File: config.mk
export PLATFORM = ihp-sg13g2
export DESIGN_NAME = vector_register_bank
export DESIGN_NICKNAME = d
export VERILOG_FILES = /design/src/rtl/vrb_pkg.sv /design/src/rtl/vrb_init_seq.sv /design/src/rtl/vector_register_bank.sv
export SDC_FILE = /design/constraint.sdc
export NUM_CORES = 1
export LEC_CHECK = 0
export CAP_MARGIN = 40
export CORE_ASPECT_RATIO = 1.1
export CORE_MARGIN = 20
export CORE_UTILIZATION = 67
export CTS_CLUSTER_DIAMETER = 150
export DETAILED_ROUTE_END_ITERATION = 10
export DONT_BUFFER_PORTS = 1
export PLACE_DENSITY = 0.95
export SYNTH_ARGS = -nofsm -noshare
export SYNTH_HDL_FRONTEND = slang
export SYNTH_SLANG_ARGS = --single-unit
File: constraint.sdc
create_clock -name CLK -period 3.6 [get_ports CLK]
set_input_delay 0.9 -clock CLK [delete_from_list [all_inputs] [get_ports CLK]]
set_output_delay 0.9 -clock CLK [all_outputs]
set_load 0.02 [all_outputs]
File: src/rtl/vrb_pkg.sv
// Shared types and helpers for the vector register bank.
// Helpers work on a maximal word/mask width so one definition serves every
// instantiation; callers cast their operands in and the result back out.
package vrb_pkg;

  localparam int unsigned VRB_MAX_W     = 256;
  localparam int unsigned VRB_MAX_LANES = 32;

  typedef logic [VRB_MAX_W-1:0]     vrb_word_t;
  typedef logic [VRB_MAX_LANES-1:0] vrb_mask_t;

  typedef enum logic {
    INIT  = 1'b0,
    READY = 1'b1
  } vrb_state_e;

  // Contents loaded into entry idx by the init sequencer.
  function automatic logic [31:0] init_value(input int unsigned idx,
                                             input int unsigned depth,
                                             input logic [31:0]  first_val,
                                             input logic [31:0]  last_val);
    logic [31:0] v;
    v = 32'h0;
    if (idx == 0)
      v = first_val;
    else if (idx == depth - 1)
      v = last_val;
    return v;
  endfunction

  // Lanes whose mask bit is set take new_word, the rest keep old_word.
  function automatic vrb_word_t lane_merge(input vrb_word_t   old_word,
                                           input vrb_word_t   new_word,
                                           input vrb_mask_t   mask,
                                           input int unsigned lane_bits);
    vrb_word_t lane_ones;
    vrb_word_t bit_mask;
    vrb_mask_t m;
    lane_ones = (VRB_MAX_W'(1) << lane_bits) - VRB_MAX_W'(1);
    bit_mask  = '0;
    m         = mask;
    for (int unsigned l = 0; l < VRB_MAX_LANES; l++) begin
      if (m[0])
        bit_mask = bit_mask | (lane_ones << (l * lane_bits));
      m = m >> 1;
    end
    return (new_word & bit_mask) | (old_word & ~bit_mask);
  endfunction

endpackage

File: src/rtl/vrb_init_seq.sv
// Init sequencer: walks CNT over every entry after reset or a clear request.
// Ports:
//   CLK, RST       clock, synchronous active-high reset
//   CLR            restart request, honoured only when READY
//   BUSY           high while the sequence runs
//   INIT_WE        entry INIT_ADDR is to be loaded this cycle
//   INIT_ADDR      entry being loaded
module vrb_init_seq
  import vrb_pkg::*;
#(
  parameter  int unsigned DEPTH = 16,
  localparam int unsigned ABITS = $clog2(DEPTH)
) (
  input  logic             CLK,
  input  logic             RST,
  input  logic             CLR,
  output logic             BUSY,
  output logic             INIT_WE,
  output logic [ABITS-1:0] INIT_ADDR
);

  vrb_state_e       state_q, state_d;
  logic [ABITS-1:0] cnt_q, cnt_d;

  // State register; reset restarts the walk from entry 0.
  always_ff @(posedge CLK) begin
    if (RST) begin
      state_q <= INIT;
      cnt_q   <= '0;
    end else begin
      state_q <= state_d;
      cnt_q   <= cnt_d;
    end
  end

  // Next state; CNT wraps to 0 naturally on the last entry.
  always_comb begin
    state_d = state_q;
    cnt_d   = cnt_q;
    case (state_q)
      INIT: begin
        cnt_d = cnt_q + ABITS'(1);
        if (cnt_q == ABITS'(DEPTH - 1))
          state_d = READY;
      end
      READY: begin
        if (CLR) begin
          state_d = INIT;
          cnt_d   = '0;
        end
      end
      default: begin
        state_d = INIT;
        cnt_d   = '0;
      end
    endcase
  end

  assign BUSY      = (state_q == INIT);
  assign INIT_WE   = (state_q == INIT);
  assign INIT_ADDR = cnt_q;

endmodule

File: src/rtl/vector_register_bank.sv
// Lane-masked vector register bank with two combinational read ports,
// scalar broadcast writes, optional write-to-read bypass and hardware init.
// Ports:
//   CLK, RST          clock, synchronous active-high reset
//   CLR               re-run the init sequence (READY only)
//   WE3, WM, SCALAR   write enable, per-lane mask, lane-0 broadcast
//   A1, A2, A3        read addresses, write address
//   WD3               write data
//   RD1, RD2          read data, zero while BUSY
//   BUSY              init sequence in progress
module vector_register_bank
  import vrb_pkg::*;
#(
  parameter  int unsigned LANES      = 4,
  parameter  int unsigned LANE_BITS  = 8,
  parameter  int unsigned DEPTH      = 16,
  localparam int unsigned ABITS      = $clog2(DEPTH),
  localparam int unsigned W          = LANES * LANE_BITS,
  parameter  logic [31:0] INIT_FIRST = 32'd65536,
  parameter  logic [31:0] INIT_LAST  = 32'd81928,
  parameter  bit          BYPASS     = 1'b1
) (
  input  logic             CLK,
  input  logic             RST,
  input  logic             CLR,
  input  logic             WE3,
  input  logic [LANES-1:0] WM,
  input  logic             SCALAR,
  input  logic [ABITS-1:0] A1,
  input  logic [ABITS-1:0] A2,
  input  logic [ABITS-1:0] A3,
  input  logic [W-1:0]     WD3,
  output logic [W-1:0]     RD1,
  output logic [W-1:0]     RD2,
  output logic             BUSY
);

  logic [W-1:0]     regs [DEPTH];
  logic             init_we;
  logic [ABITS-1:0] init_addr;
  logic [W-1:0]     init_word;
  logic [W-1:0]     wr_val;
  logic [W-1:0]     merged_a3;
  logic             init_wr;
  logic             user_wr;
  logic             fwd_ok;

  vrb_init_seq #(
    .DEPTH (DEPTH)
  ) u_init_seq (
    .CLK       (CLK),
    .RST       (RST),
    .CLR       (CLR),
    .BUSY      (BUSY),
    .INIT_WE   (init_we),
    .INIT_ADDR (init_addr)
  );

  assign init_word = W'(init_value(32'(init_addr), DEPTH, INIT_FIRST, INIT_LAST));

  // Scalar mode replicates lane 0 across the word; the mask picks lanes.
  assign wr_val    = SCALAR ? {LANES{WD3[LANE_BITS-1:0]}} : WD3;
  assign merged_a3 = W'(lane_merge(VRB_MAX_W'(regs[A3]), VRB_MAX_W'(wr_val),
                                   VRB_MAX_LANES'(WM), LANE_BITS));

  // Reset blocks every array write on its edge; CLR drops a READY write.
  assign init_wr = init_we & ~RST;
  assign user_wr = ~RST & ~BUSY & WE3 & ~CLR;

  always_ff @(posedge CLK) begin
    if (init_wr)
      regs[init_addr] <= init_word;
    else if (user_wr)
      regs[A3] <= merged_a3;
  end

  // A write that will commit this edge may be forwarded to the read ports.
  assign fwd_ok = BYPASS & ~BUSY & WE3 & ~CLR;

  // Read ports with bypass and busy gating.
  always_comb begin
    RD1 = regs[A1];
    RD2 = regs[A2];
    if (fwd_ok && (A1 == A3))
      RD1 = W'(lane_merge(VRB_MAX_W'(regs[A1]), VRB_MAX_W'(wr_val),
                          VRB_MAX_LANES'(WM), LANE_BITS));
    if (fwd_ok && (A2 == A3))
      RD2 = W'(lane_merge(VRB_MAX_W'(regs[A2]), VRB_MAX_W'(wr_val),
                          VRB_MAX_LANES'(WM), LANE_BITS));
    if (BUSY) begin
      RD1 = '0;
      RD2 = '0;
    end
  end

endmodule

File: ihp-sg13g2_excerpts/config.mk
# Some lines of ihp-sg13g2/config.mk
# A value set with ?= is a default, which the design's own settings replace.
export DONT_USE_CELLS += \
sg13g2_lgcp_1 \
sg13g2_sighold \
sg13g2_slgcp_1 \
sg13g2_dfrbp_2
export CORE_MARGIN ?= 17.5
export PLACE_DENSITY ?= 0.65
export MIN_ROUTING_LAYER    ?= Metal2
export MAX_ROUTING_LAYER    ?= Metal5
File: ihp-sg13g2_excerpts/tech.lef
# Some lines of ihp-sg13g2/lef/sg13g2_tech.lef
LAYER Metal1
  TYPE ROUTING ;
  DIRECTION HORIZONTAL ;
  PITCH 0.42 ;
  WIDTH 0.16 ;
END Metal1
LAYER Metal2
  TYPE ROUTING ;
  DIRECTION VERTICAL ;
  PITCH 0.48 ;
  WIDTH 0.20 ;
END Metal2
LAYER Metal3
  TYPE ROUTING ;
  DIRECTION HORIZONTAL ;
  PITCH 0.42 ;
  WIDTH 0.20 ;
END Metal3
LAYER Metal4
  TYPE ROUTING ;
  DIRECTION VERTICAL ;
  PITCH 0.48 ;
  WIDTH 0.20 ;
END Metal4
LAYER Metal5
  TYPE ROUTING ;
  DIRECTION HORIZONTAL ;
  PITCH 0.42 ;
  WIDTH 0.20 ;
END Metal5
# Some lines of ihp-sg13g2/lef/sg13g2_stdcell.lef
SITE CoreSite
  CLASS CORE ;
  SIZE 0.48 BY 3.78 ;
END CoreSite
File: ihp-sg13g2_excerpts/setRC.tcl
# Some lines of ihp-sg13g2/setRC.tcl
# kohm/um and pF/um, for estimates until the routed wires are extracted.
set_layer_rc -layer Metal2 -resistance 2.53519E-03 -capacitance 1.69121E-04
set_layer_rc -layer Metal3 -resistance 1.54329E-03 -capacitance 1.82832E-04
set_layer_rc -layer Metal4 -resistance 6.31424E-04 -capacitance 1.66454E-04
set_layer_rc -layer Metal5 -resistance 6.84051E-04 -capacitance 8.57431E-05
set_wire_rc -signal -resistance 2.07259E-03 -capacitance 1.73072E-04
set_wire_rc -clock -resistance 2.48603E-03 -capacitance 1.44812E-04
File: ihp-sg13g2_excerpts/cells.lib
/* Parts of the Liberty data used for synthesis and timing (excerpt, values as in the source).
   Cells: for some kinds of gate, the type with the most instances after synthesis of run 1. It also
   covers part of the worst setup path after layout of run 1. Delay tables are given for some arcs
   of that path, cut to the rows and columns near its slews and loads. Where several tables fit an
   arc's edges, the slowest sets its delay; tables that set no delay on this path are left out.
   Everything else is left out. */
/* ihp-sg13g2/lib/sg13g2_stdcell_typ_1p20V_25C.lib */
library (sg13g2_stdcell_typ_1p20V_25C) {
  delay_model : table_lookup;
  capacitive_load_unit (1,pf);
  leakage_power_unit : "1pW";
  time_unit : "1ns";
  voltage_unit : "1V";
  nom_temperature : 25;
  nom_voltage : 1.2;
  operating_conditions (sg13g2_stdcell_typ_1p20V_25C) {
    process : 1;
    temperature : 25;
    voltage : 1.2;
  }
  lu_table_template (TIMING_DELAY_7x7ds1) {
    variable_1 : input_net_transition;
    variable_2 : total_output_net_capacitance;
  }
  cell (sg13g2_a21oi_1) {
    area : 9.072;
    cell_leakage_power : 114.477;
    pin (Y) {
      direction : "output";
      function : "!((A1*A2)+B1)";
      timing () {
        related_pin : "B1";
        timing_sense : negative_unate;
        timing_type : combinational;
        when : "(A1 * !A2)";
        cell_rise (TIMING_DELAY_7x7ds1) {
          index_1 ("0.0186, 0.0966");
          index_2 ("0.001, 0.0234, 0.039");
          values ( \
            "0.0442518, 0.177882, 0.26846", \
            "0.0714742, 0.213119, 0.303945" \
          );
        }
      }
    }
    pin (A1) {
      direction : "input";
      capacitance : 0.00301392;
    }
    pin (A2) {
      direction : "input";
      capacitance : 0.00304949;
    }
    pin (B1) {
      direction : "input";
      capacitance : 0.00287829;
    }
  }
  cell (sg13g2_a221oi_1) {
    area : 14.5152;
    pin (Y) {
      direction : "output";
      function : "!((A1*A2)+(B1*B2)+C1)";
      timing () {
        related_pin : "B2";
        timing_sense : negative_unate;
        timing_type : combinational;
        when : "(A1 * !A2 * B1 * !C1)";
        cell_rise (TIMING_DELAY_7x7ds1) {
          index_1 ("0.0186, 0.0966");
          index_2 ("0.039, 0.0648");
          values ( \
            "0.444153, 0.670791", \
            "0.475176, 0.70241" \
          );
        }
      }
    }
    pin (A1) {
      direction : "input";
      capacitance : 0.00296655;
    }
    pin (A2) {
      direction : "input";
      capacitance : 0.00300247;
    }
    pin (B1) {
      direction : "input";
      capacitance : 0.00292453;
    }
    pin (B2) {
      direction : "input";
      capacitance : 0.00302059;
    }
    pin (C1) {
      direction : "input";
      capacitance : 0.0028559;
    }
  }
  cell (sg13g2_buf_1) {
    area : 7.2576;
    pin (X) {
      direction : "output";
      function : "A";
      timing () {
        related_pin : "A";
        timing_sense : positive_unate;
        timing_type : combinational;
        cell_rise (TIMING_DELAY_7x7ds1) {
          index_1 ("0.0186, 0.0966, 0.174, 0.3294, 0.6408, 1.263");
          index_2 ("0.0234, 0.039, 0.0648, 0.108");
          values ( \
            "0.115315, 0.158891, 0.230819, 0.350969", \
            "0.149228, 0.192875, 0.26469, 0.385024", \
            "0.170779, 0.214343, 0.286279, 0.406452", \
            "0.202704, 0.246186, 0.317797, 0.437829", \
            "0.249008, 0.292117, 0.363637, 0.483223", \
            "0.315172, 0.358203, 0.429152, 0.5489" \
          );
        }
      }
    }
    pin (A) {
      direction : "input";
      capacitance : 0.00226339;
    }
  }
  cell (sg13g2_buf_2) {
    area : 9.072;
    cell_leakage_power : 181.545;
    pin (X) {
      direction : "output";
      function : "A";
    }
    pin (A) {
      direction : "input";
      capacitance : 0.00261926;
    }
  }
  cell (sg13g2_dfrbpq_1) {
    area : 48.9888;
    cell_leakage_power : 510.516;
    pin (Q) {
      direction : "output";
      function : "IQ";
      timing () {
        related_pin : "CLK";
        timing_sense : non_unate;
        timing_type : rising_edge;
        cell_rise (TIMING_DELAY_7x7ds1) {
          index_1 ("0.0186, 0.0966");
          index_2 ("0.039, 0.0648");
          values ( \
            "0.264872, 0.336742", \
            "0.303134, 0.374646" \
          );
        }
      }
    }
    pin (CLK) {
      direction : "input";
      capacitance : 0.00276968;
    }
    pin (D) {
      direction : "input";
      capacitance : 0.00141962;
    }
    pin (RESET_B) {
      direction : "input";
      capacitance : 0.00508666;
    }
    ff (IQ,IQN) {
      clear : "RESET_B'";
      clocked_on : "CLK";
      next_state : "D";
    }
  }
  cell (sg13g2_mux4_1) {
    area : 38.1024;
    cell_leakage_power : 464.975;
    pin (X) {
      direction : "output";
      function : "(A0*(!S0*!S1))+(A1*(S0*!S1))+(A2*(!S0*S1))+(A3*(S0*S1))";
    }
    pin (A0) {
      direction : "input";
      capacitance : 0.0027824;
    }
    pin (A1) {
      direction : "input";
      capacitance : 0.00275974;
    }
    pin (A2) {
      direction : "input";
      capacitance : 0.00278105;
    }
    pin (A3) {
      direction : "input";
      capacitance : 0.00284281;
    }
    pin (S0) {
      direction : "input";
      capacitance : 0.00824878;
    }
    pin (S1) {
      direction : "input";
      capacitance : 0.00501805;
    }
  }
  cell (sg13g2_nand3b_1) {
    area : 12.7008;
    pin (Y) {
      direction : "output";
      function : "!(!A_N*B*C)";
      timing () {
        related_pin : "C";
        timing_sense : negative_unate;
        timing_type : combinational;
        cell_fall (TIMING_DELAY_7x7ds1) {
          index_1 ("0.174, 0.3294, 0.6408");
          index_2 ("0.0234, 0.039");
          values ( \
            "0.253028, 0.347963", \
            "0.297875, 0.3982", \
            "0.372453, 0.48493" \
          );
        }
      }
    }
    pin (A_N) {
      direction : "input";
      capacitance : 0.00222256;
    }
    pin (B) {
      direction : "input";
      capacitance : 0.00297309;
    }
    pin (C) {
      direction : "input";
      capacitance : 0.00298984;
    }
  }
  cell (sg13g2_nor2_1) {
    area : 7.2576;
    pin (Y) {
      direction : "output";
      function : "!(A+B)";
      timing () {
        related_pin : "B";
        timing_sense : negative_unate;
        timing_type : combinational;
        cell_fall (TIMING_DELAY_7x7ds1) {
          index_1 ("0.174, 0.3294");
          index_2 ("0.001, 0.0234");
          values ( \
            "0.0545436, 0.154157", \
            "0.0688692, 0.205559" \
          );
        }
      }
    }
    pin (A) {
      direction : "input";
      capacitance : 0.00304068;
    }
    pin (B) {
      direction : "input";
      capacitance : 0.00291906;
    }
  }
  cell (sg13g2_o21ai_1) {
    area : 9.072;
    cell_leakage_power : 126.64;
    pin (Y) {
      direction : "output";
      function : "!((A1+A2)*B1)";
    }
    pin (A1) {
      direction : "input";
      capacitance : 0.00337155;
    }
    pin (A2) {
      direction : "input";
      capacitance : 0.0033406;
    }
    pin (B1) {
      direction : "input";
      capacitance : 0.00320963;
    }
  }
  cell (sg13g2_or4_1) {
    area : 14.5152;
    pin (X) {
      direction : "output";
      function : "(A+B+C+D)";
      timing () {
        related_pin : "C";
        timing_sense : positive_unate;
        timing_type : combinational;
        cell_fall (TIMING_DELAY_7x7ds1) {
          index_1 ("0.0966, 0.174, 0.3294, 0.6408");
          index_2 ("0.001, 0.0234, 0.039");
          values ( \
            "0.191865, 0.279143, 0.320768", \
            "0.213231, 0.301363, 0.343039", \
            "0.247228, 0.338341, 0.380683", \
            "0.297217, 0.393971, 0.437515" \
          );
        }
      }
    }
    pin (A) {
      direction : "input";
      capacitance : 0.00258785;
    }
    pin (B) {
      direction : "input";
      capacitance : 0.00249715;
    }
    pin (C) {
      direction : "input";
      capacitance : 0.00246439;
    }
    pin (D) {
      direction : "input";
      capacitance : 0.00238229;
    }
  }
}
* Use of the excerpt's cells after synthesis of run 1
Instances and area:
- o21ai_1 | count 560, area 5080.3 um^2
- dfrbpq_1 | count 517, area 25327.2 um^2
- mux4_1 | count 323, area 12307.1 um^2
- a21oi_1 | count 176, area 1596.7 um^2
- buf_2 | count 162, area 1469.7 um^2
- nor2_1 | count 160, area 1161.2 um^2
- buf_1 | count 137, area 994.3 um^2
- a221oi_1 | count 66, area 958.0 um^2
- nand3b_1 | count 4, area 50.8 um^2
- or4_1 | count 1, area 14.5 um^2
- types not in the excerpt (26) | count 1017, area 12786.5 um^2
- total | count 3123, area 61746.2 um^2

* Worst setup path after layout of run 1, arc by arc
Loads are pin plus wire capacitance. Wire resistance can move a delay away from a plain table lookup.
Launch: path kind register to register, clock arrival at the launching flip-flop 0.3367 ns
Arcs:
- dfrbpq_1 | arc CLK -> Q, edge in and out rise -> rise, wire delay to the input 0.0000 ns, input transition 0.0290 ns, fanout 8, output load 0.0581 pF, cell delay 0.3219 ns, arrival at the output 0.6586 ns
- buf_1 | arc A -> X, edge in and out rise -> rise, wire delay to the input 0.0006 ns, input transition 0.2396 ns, fanout 8, output load 0.0659 pF, cell delay 0.3005 ns, arrival at the output 0.9597 ns
- nand3b_1 | arc C -> Y, edge in and out rise -> fall, wire delay to the input 0.0012 ns, input transition 0.2724 ns, fanout 3, output load 0.0358 pF, cell delay 0.3592 ns, arrival at the output 1.3201 ns
- buf_1 | arc A -> X, edge in and out fall -> fall, wire delay to the input 0.0007 ns, input transition 0.3242 ns, fanout 8, output load 0.0750 pF, cell delay 0.3070 ns, arrival at the output 1.6277 ns
- buf_1 | arc A -> X, edge in and out fall -> fall, wire delay to the input 0.0033 ns, input transition 0.2367 ns, fanout 6, output load 0.0546 pF, cell delay 0.2453 ns, arrival at the output 1.8763 ns
- or4_1 | arc C -> X, edge in and out fall -> fall, wire delay to the input 0.0012 ns, input transition 0.1744 ns, fanout 2, output load 0.0162 pF, cell delay 0.2732 ns, arrival at the output 2.1507 ns
- a221oi_1 | arc B2 -> Y, edge in and out fall -> rise, wire delay to the input 0.0002 ns, input transition 0.0912 ns, fanout 4, output load 0.0640 pF, cell delay 0.6921 ns, arrival at the output 2.8430 ns
- buf_1 | arc A -> X, edge in and out rise -> rise, wire delay to the input 0.0016 ns, input transition 0.8375 ns, fanout 4, output load 0.0395 pF, cell delay 0.3135 ns, arrival at the output 3.1581 ns
- buf_1 | arc A -> X, edge in and out rise -> rise, wire delay to the input 0.0012 ns, input transition 0.1703 ns, fanout 6, output load 0.0503 pF, cell delay 0.2439 ns, arrival at the output 3.4032 ns
- buf_1 | arc A -> X, edge in and out rise -> rise, wire delay to the input 0.0017 ns, input transition 0.2098 ns, fanout 8, output load 0.0547 pF, cell delay 0.2643 ns, arrival at the output 3.6691 ns
- nor2_1 | arc B -> Y, edge in and out rise -> fall, wire delay to the input 0.0012 ns, input transition 0.2276 ns, fanout 1, output load 0.0121 pF, cell delay 0.1152 ns, arrival at the output 3.7855 ns
- a21oi_1 | arc B1 -> Y, edge in and out fall -> rise, wire delay to the input 0.0003 ns, input transition 0.0839 ns, fanout 1, output load 0.0065 pF, cell delay 0.1016 ns, arrival at the output 3.8874 ns
At the end point: arrival 3.8875 ns, data required time 3.8049 ns, slack -0.0826 ns

==> results.toml, run 1 <==
[synthesis]
syn-mean-instance-area_sq_um = 19.8
mappedNetlistArea_sq_um = 61800
synth.top_cell.area_share_pct = 41.0
synth_cell_type_count = 36
netlist.top_cell.by_area = "dfrbpq_1"
synth.top_cells.by_area = "dfrbpq_1, mux4_1, o21ai_1"
synth.ff_latch_count = 517
synth.yosys.seq_area_share_pct = 41.0
yosysWarnings = 1
syn-instance-count = 3123

[global_route]
grt_antenna_before_repair = 0
grt_overflow_total = 0
pin_count_of_the_biggest_net_entering_global_routing = 295
groute.usage.overall_pct = 23.9
first_global_vias = 33900
grt_first_pass_wirelength_microns = 312000

[placement]
dpl_worst_slack_ns = -0.0674
portBuffers = 0
placed_cells_incl_taps = 3539
placed_cell_areas_sq_um = 63600
hpwlAfterDp_microns = 119000
place.gp.congestion = 0.521

[critical_path]
timing.critical_path.slowest_stage_cell = "a221oi_1"
crit_required_ns = 3.80
timing.critical_path.cells = "buf_1 > nand3b_1 > buf_1 > buf_1 > or4_1 > a221oi_1 > buf_1 > buf_1 > buf_1 > nor2_1 > a21oi_1"
timing.critical_path.arrival_ns = 3.89
slowest_delay_ns = 0.69
worstSetupStartpointType = "register"
worstSetupPathType = "register to register"
cp-end-kind = "register"
worst_path_most_repeated_cell = "buf_1"
critical_path_peak_fanout = 8

[pwr]
total_power_w = 0.0156
vdd.ir_drop.worst_mv = 3.75
power.leakage_nw = 2070
power_density_over_cell_area_nw_per_um2 = 227

[outcome]
result_of_the_run = "complete, but fails checks"
failed_checks = "max-fanout violations, negative setup slack"

[layout]
seqCellArea_sq_um = 25300
nFillCells = 2523
diodes = 0
multi_input_area_sq_um = 31600
fin_area_sq_um = 68600
syn_to_final_growth_pct = 11.1
fin_cells = 3659
finalNetCount = 3698
post_route_cells_drive_above_1_share_pct = 6.29

[timing]
layout_setup_ws_ns = -0.0826
maxSlewHeadroom_pct = 65.1
drv_fanout = 1
fin_worst_skew_ns = 0.0185
finalHoldViolCount = 0
max_freq_mhz = 272
rsz0062_at_grt = "true"
layout_min_cycle_time_ns = 3.68
finalSetupViolCount = 6
post-route-period-util_pct = 102
slew_worst_pin_ns = 0.874
maxSlewViolCount = 0

[clocking]
clock_sink_count = 517
cts_inserted_buffers = 82
cts_tree = "built"
cts_buffer_depth = 3
insertion_delay_ns = 0.34
h-tree-depth = 4
clock_tree_root_buffer_cell = "buf_16"
clkSlewWorstSetupHoldPaths_ns = 0.03

[floorplanning]
fp.dieArea_sq_um = 118000
initial_cell_density_of_the_core_pct = 68.1
tap_cells = 0
die_y_microns = 358
coreArea_sq_um = 90700
die_x_microns = 329
placementRows = 83
io-pin-count = 118

[drt]
drt-total-wl_microns = 248000
wl_per_cell_microns = 67.9
detail_routed_via_count_per_cell = 10.8
drt_pre_antenna_iters = 9
route.antenna.remaining_nets = 0
remaining_drc_errors = 0
iteration_0_drc_markers = 9162
route.vias.total = 39400

[hold_path]
worst_hold_path_type = "register to register"

[job]
max_cap_viol_count = 0
==> layout by cell type, fill, tap and decap left out, types with 66 or more instances in the layout <==
cell type and instances:
a21oi_1 176, a221oi_1 66, a22oi_1 134, and2_1 67, buf_1 250, buf_16 99, dfrbpq_1 517, mux2_1 251
mux4_1 323, nand2_1 68, nand2b_1 123, nor2_1 160, o21ai_1 560, tiehi 517
==> final timing paths <==
path | startpoint | endpoint | slack, ns | cells after the start
min reg2reg | regs[9][26]$_DFFE_PP_ | regs[9][26]$_DFFE_PP_ | 0.34 | 2
min | regs[9][26]$_DFFE_PP_ | regs[9][26]$_DFFE_PP_ | 0.34 | 2
max | u_init_seq.state_q$_SDFF_PP0_ | regs[0][12]$_DFFE_PP_ | -0.08 | 11
max reg2reg | u_init_seq.state_q$_SDFF_PP0_ | regs[0][12]$_DFFE_PP_ | -0.08 | 11
==> registers in the layout, summed over array words and instances (netlist names) <==
signal                flops
regs                    512
u_init_seq.INIT_ADDR      4
u_init_seq.state_q        1
==> kinds of logic after synthesis <==
family / after synthesis / share of synthesized area, %
flops: 517 / 41.0
compound gates: 971 / 15.4
buf+inv: 470 / 8.00
other cells: 1 / 0.0118
mux: 574 / 27.3
xor+xnor: 8 / 0.188
simple gates: 582 / 8.04
==> synth_stat cells <==
| cell type | instances |
|---|---|
| nor2b_2 | 3 |
| and4_1 | 5 |
| nand2b_1 | 125 |
| dfrbpq_1 | 517 |
| inv_1 | 42 |
| or2_1 | 14 |
| or4_1 | 1 |
| buf_16 | 2 |
| tiehi | 1 |
| inv_2 | 1 |
| mux2_1 | 251 |
| nand3b_1 | 4 |
| buf_8 | 35 |
| xor2_1 | 8 |
| or3_1 | 1 |
| nor2_1 | 160 |
| a221oi_1 | 66 |
| a21oi_1 | 176 |
| and2_1 | 67 |
| buf_4 | 91 |
| nand3_1 | 57 |
| nor3_1 | 8 |
| nor4_1 | 5 |
| nand2_1 | 78 |
| a21o_1 | 34 |
| and3_1 | 4 |
| a21oi_2 | 1 |
| nand4_1 | 10 |
| nor2_2 | 2 |
| buf_2 | 162 |
| o21ai_1 | 560 |
| buf_1 | 137 |
| nor3_2 | 1 |
| mux4_1 | 323 |
| a22oi_1 | 134 |
| nor2b_1 | 37 |
==> worst max-delay path, delay by kind of cell (launching register included) <==
| kind | cells | cell delay [ns] |
|---|---|---|
| buffers and inverters | 6 | 1.67 |
| AND/OR/NAND/NOR | 3 | 0.75 |
| AO/OA/AOI/OAI | 2 | 0.79 |
| flip-flops | 1 | 0.32 |
==> stage by stage <==
step | hold WS, ns | utilization [%] | setup TNS (ns)
2_1_floorplan | 0.289 | - | 0
3_3_place_gp | 0.299 | 70.2 | -1.07
3_5_place_dp | 0.310 | 70.2 | -0.445
4_1_cts | 0.328 | 75.1 | 0
5_1_grt | 0.350 | 75.7 | -21.02
6_report | 0.336 | 75.7 | -0.236
==> layer usage <==
layer   share of wire (%)  wire length, microns  vias to the layer above  track usage (%)
Metal3                 34                 84800                     7159             30.9
Metal4                 29                 72600                     1654             15.2
Metal2                 32                 79700                    17600             51.8
Metal5                4.6                 11300                        -             1.48
Metal1                  -                     -                    13000                -
==> area by class of cell <==
cell class | count | area share, %
clock buffer | 98 | 6.45
sequential | 517 | 36.9
inverter | 43 | 0.344
timing repair buffer | 349 | 4.78
tie | 517 | 5.47
multi-input combinational | 2135 | 46.0
==> where the power goes <==
| group | switching (W) | internal [W] |
|---|---|---|
| clock network | 0.00219 | 0.00393 |
| logic | 0.000669 | 0.000598 |
| registers | 0.000194 | 0.00800 |
==> timing repair <==
action / CTS / global route
cloned: 0 / 0
setup endpoints to repair: 31 / 64
gates resized for setup: 1 / 59
hold buffers: 0 / 0
pin swaps: 3 / 25
setup buffers: 3 / 19
No activity file was read; power rests on OpenSTA's default activity.
==> run 2: changes to the inputs <==
--- a/config.mk
+++ b/config.mk
@@ -8,11 +8,11 @@
 export CAP_MARGIN = 40
 export CORE_ASPECT_RATIO = 1.1
 export CORE_MARGIN = 20
-export CORE_UTILIZATION = 67
+export CORE_UTILIZATION = 31
 export CTS_CLUSTER_DIAMETER = 150
 export DETAILED_ROUTE_END_ITERATION = 10
 export DONT_BUFFER_PORTS = 1
-export PLACE_DENSITY = 0.95
+export PLACE_DENSITY = 0.54
 export SYNTH_ARGS = -nofsm -noshare
 export SYNTH_HDL_FRONTEND = slang
 export SYNTH_SLANG_ARGS = --single-unit
==> run 2 against run 1 <==
The run ends with max-fanout violations unresolved; total power down 2.9%; routed wire length down 27%; sequential power down 1%; sequential cell count unchanged; clock power down 3%; clock-buffer cell count unchanged; first-iteration DRC count down 74%; non-clock buffer count up 67; fmax up 14%; die area up 100%; via count down 28%.
==> results.toml, run 2 (synthesized netlist as in run 1, its figures left out) <==
[floorplanning]
die_x_microns = 466
placementRows = 123
initial_cell_density_of_the_core_pct = 31.2
tap_cells = 0
io-pin-count = 118
die_y_microns = 508
fp.dieArea_sq_um = 237000
coreArea_sq_um = 198000

[critical_path]
reg2reg_setup_slack_ns = 1.02
worstSetupStartpointType = "primary input"
crit_required_ns = 2.70
timing.critical_path.arrival_ns = 2.33
critical_path.reg2reg.startpoint = "u_init_seq.state_q$_SDFF_PP0_"
worstSetupPathType = "primary input to output pin"
worst-r2r-cell-count = 11
critical_path_peak_fanout = 101
cp-end-kind = "output pin"
r2r_end = "regs[6][8]$_DFFE_PP_"

[timing]
finalHoldViolCount = 0
finalSetupViolCount = 0
maxSlewHeadroom_pct = 69.4
maxSlewViolCount = 0
layout_min_cycle_time_ns = 3.23
max_freq_mhz = 310
slew_worst_pin_ns = 0.767
post-route-period-util_pct = 89.6
drv_fanout = 3
rsz0062_at_grt = "false"
fin_worst_skew_ns = 0.0162
worst_hold_margin_ns = 0.314

[outcome]
failed_checks = "max-fanout violations"
result_of_the_run = "complete, but fails checks"

[hold_path]
hold_depth = 2
worst_hold_path_type = "register to register"
holdCritStartpoint = "regs[10][1]$_DFFE_PP_"
timing.hold.worst_endpoint = "regs[10][1]$_DFFE_PP_"

[global_route]
groute.usage.overall_pct = 9.51
pin_count_of_the_biggest_net_entering_global_routing = 295
grt_overflow_total = 0
grt_first_pass_wirelength_microns = 247000
first_global_vias = 27300
grt_antenna_before_repair = 2

[clocking]
h-tree-depth = 4
clock_sink_count = 517
insertion_delay_ns = 0.35
cts_tree = "built"
clkSlewWorstSetupHoldPaths_ns = 0.02
cts_inserted_buffers = 82
cts_buffer_depth = 3
clock_tree_root_buffer_cell = "buf_16"

[layout]
largest_register_ffs = 512
syn_to_final_growth_pct = 12.4
multi_input_area_sq_um = 31500
fin_cells = 3726
final_cell_mix = "o21ai_1, dfrbpq_1, tiehi, mux4_1, buf_1"
registers.top_by_ff_count = "regs"
layout_commonest_cell = "o21ai_1"
post_route_cells_drive_above_1_share_pct = 7.11
finalNetCount = 3765
seqCellArea_sq_um = 25300
nFillCells = 12300
diodes = 0

[drt]
detail_routed_via_count_per_cell = 7.58
metal4RoutedLength_microns = 11400
iteration_0_drc_markers = 2369
drt_pre_antenna_iters = 5
wl_per_cell_microns = 48.4
top_layer = "Metal5"
wl_metal3_microns = 77900
remaining_drc_errors = 0
route.vias.total = 28200
route.antenna.remaining_nets = 0
drt-total-wl_microns = 180000
wl_metal2_microns = 90400

[job]
max_cap_viol_count = 0

[placement]
placed_cells_incl_taps = 3623
hpwlAfterDp_microns = 128000
portBuffers = 0
place.gp.congestion = 0.494

[pwr]
power_density_over_cell_area_nw_per_um2 = 218
total_power_w = 0.0151
vdd.ir_drop.worst_mv = 5.51
power.leakage_nw = 8420
## run 2: how the worst max path moves through the flow
stage	start	to	slack, ns	cells after the start
global placement	A2[2]	RD2[0]	-0.14	8
floorplan	A3[2]	RD2[0]	0.75	9
CTS	A2[2]	RD2[14]	-0.01	10
finish	A3[2]	RD1[21]	0.37	10
detailed placement	A2[2]	RD2[0]	-0.13	8
global route	A3[2]	RD1[30]	0.006	10
## run 2: layout make-up
cell class,instances,area share (%)
Multi-Input combinational cell,2135,45.4
Clock buffer,98,6.38
Inverter,43,0.340
Tie cell,517,5.41
Timing Repair Buffer,416,5.98
Sequential cell,517,36.5
## run 2: per-layer routing
| metal | track usage (%) | vias up |
|---|---|---|
| Metal5 | 0.0872 | - |
| Metal4 | 0.773 | 30 |
| Metal3 | 14.8 | 1134 |
| Metal2 | 23.2 | 14000 |
| Metal1 | - | 13100 |
## run 2: where the power goes
group          internal [W]  switching, W
sequential          0.00800      0.000118
clock               0.00393       0.00198
combinational      0.000597      0.000497
total                0.0125       0.00260
## run 2: through the flow
step	utilization, %	setup slack, ns	setup TNS (ns)	cell area, sq um
2_1_floorplan	-	0.750	0	65500
3_3_place_gp	32.8	-0.136	-0.289	64800
3_5_place_dp	32.8	-0.134	-0.411	64800
4_1_cts	35.1	-0.0101	-0.0101	69300
5_1_grt	35.1	0.00609	0	69400
6_report	35.1	0.373	0	69400
## run 2: timing repair
action                                  CTS  global route
setup buffers                             3             0
cloned                                    0             1
endpoints found under the setup margin   10            64
pin swaps                                 5             1
resized for setup                         4             2
hold buffers                              0             0
## run 2: worst max-delay path: stages
cell	delay [ns]
buf_16	0.13
xor2_1	0.15
nor3_2	0.12
buf_1	0.15
nand3_1	0.16
buf_4	0.16
buf_1	0.11
o21ai_1	0.12
nor2b_1	0.08
buf_8	0.09
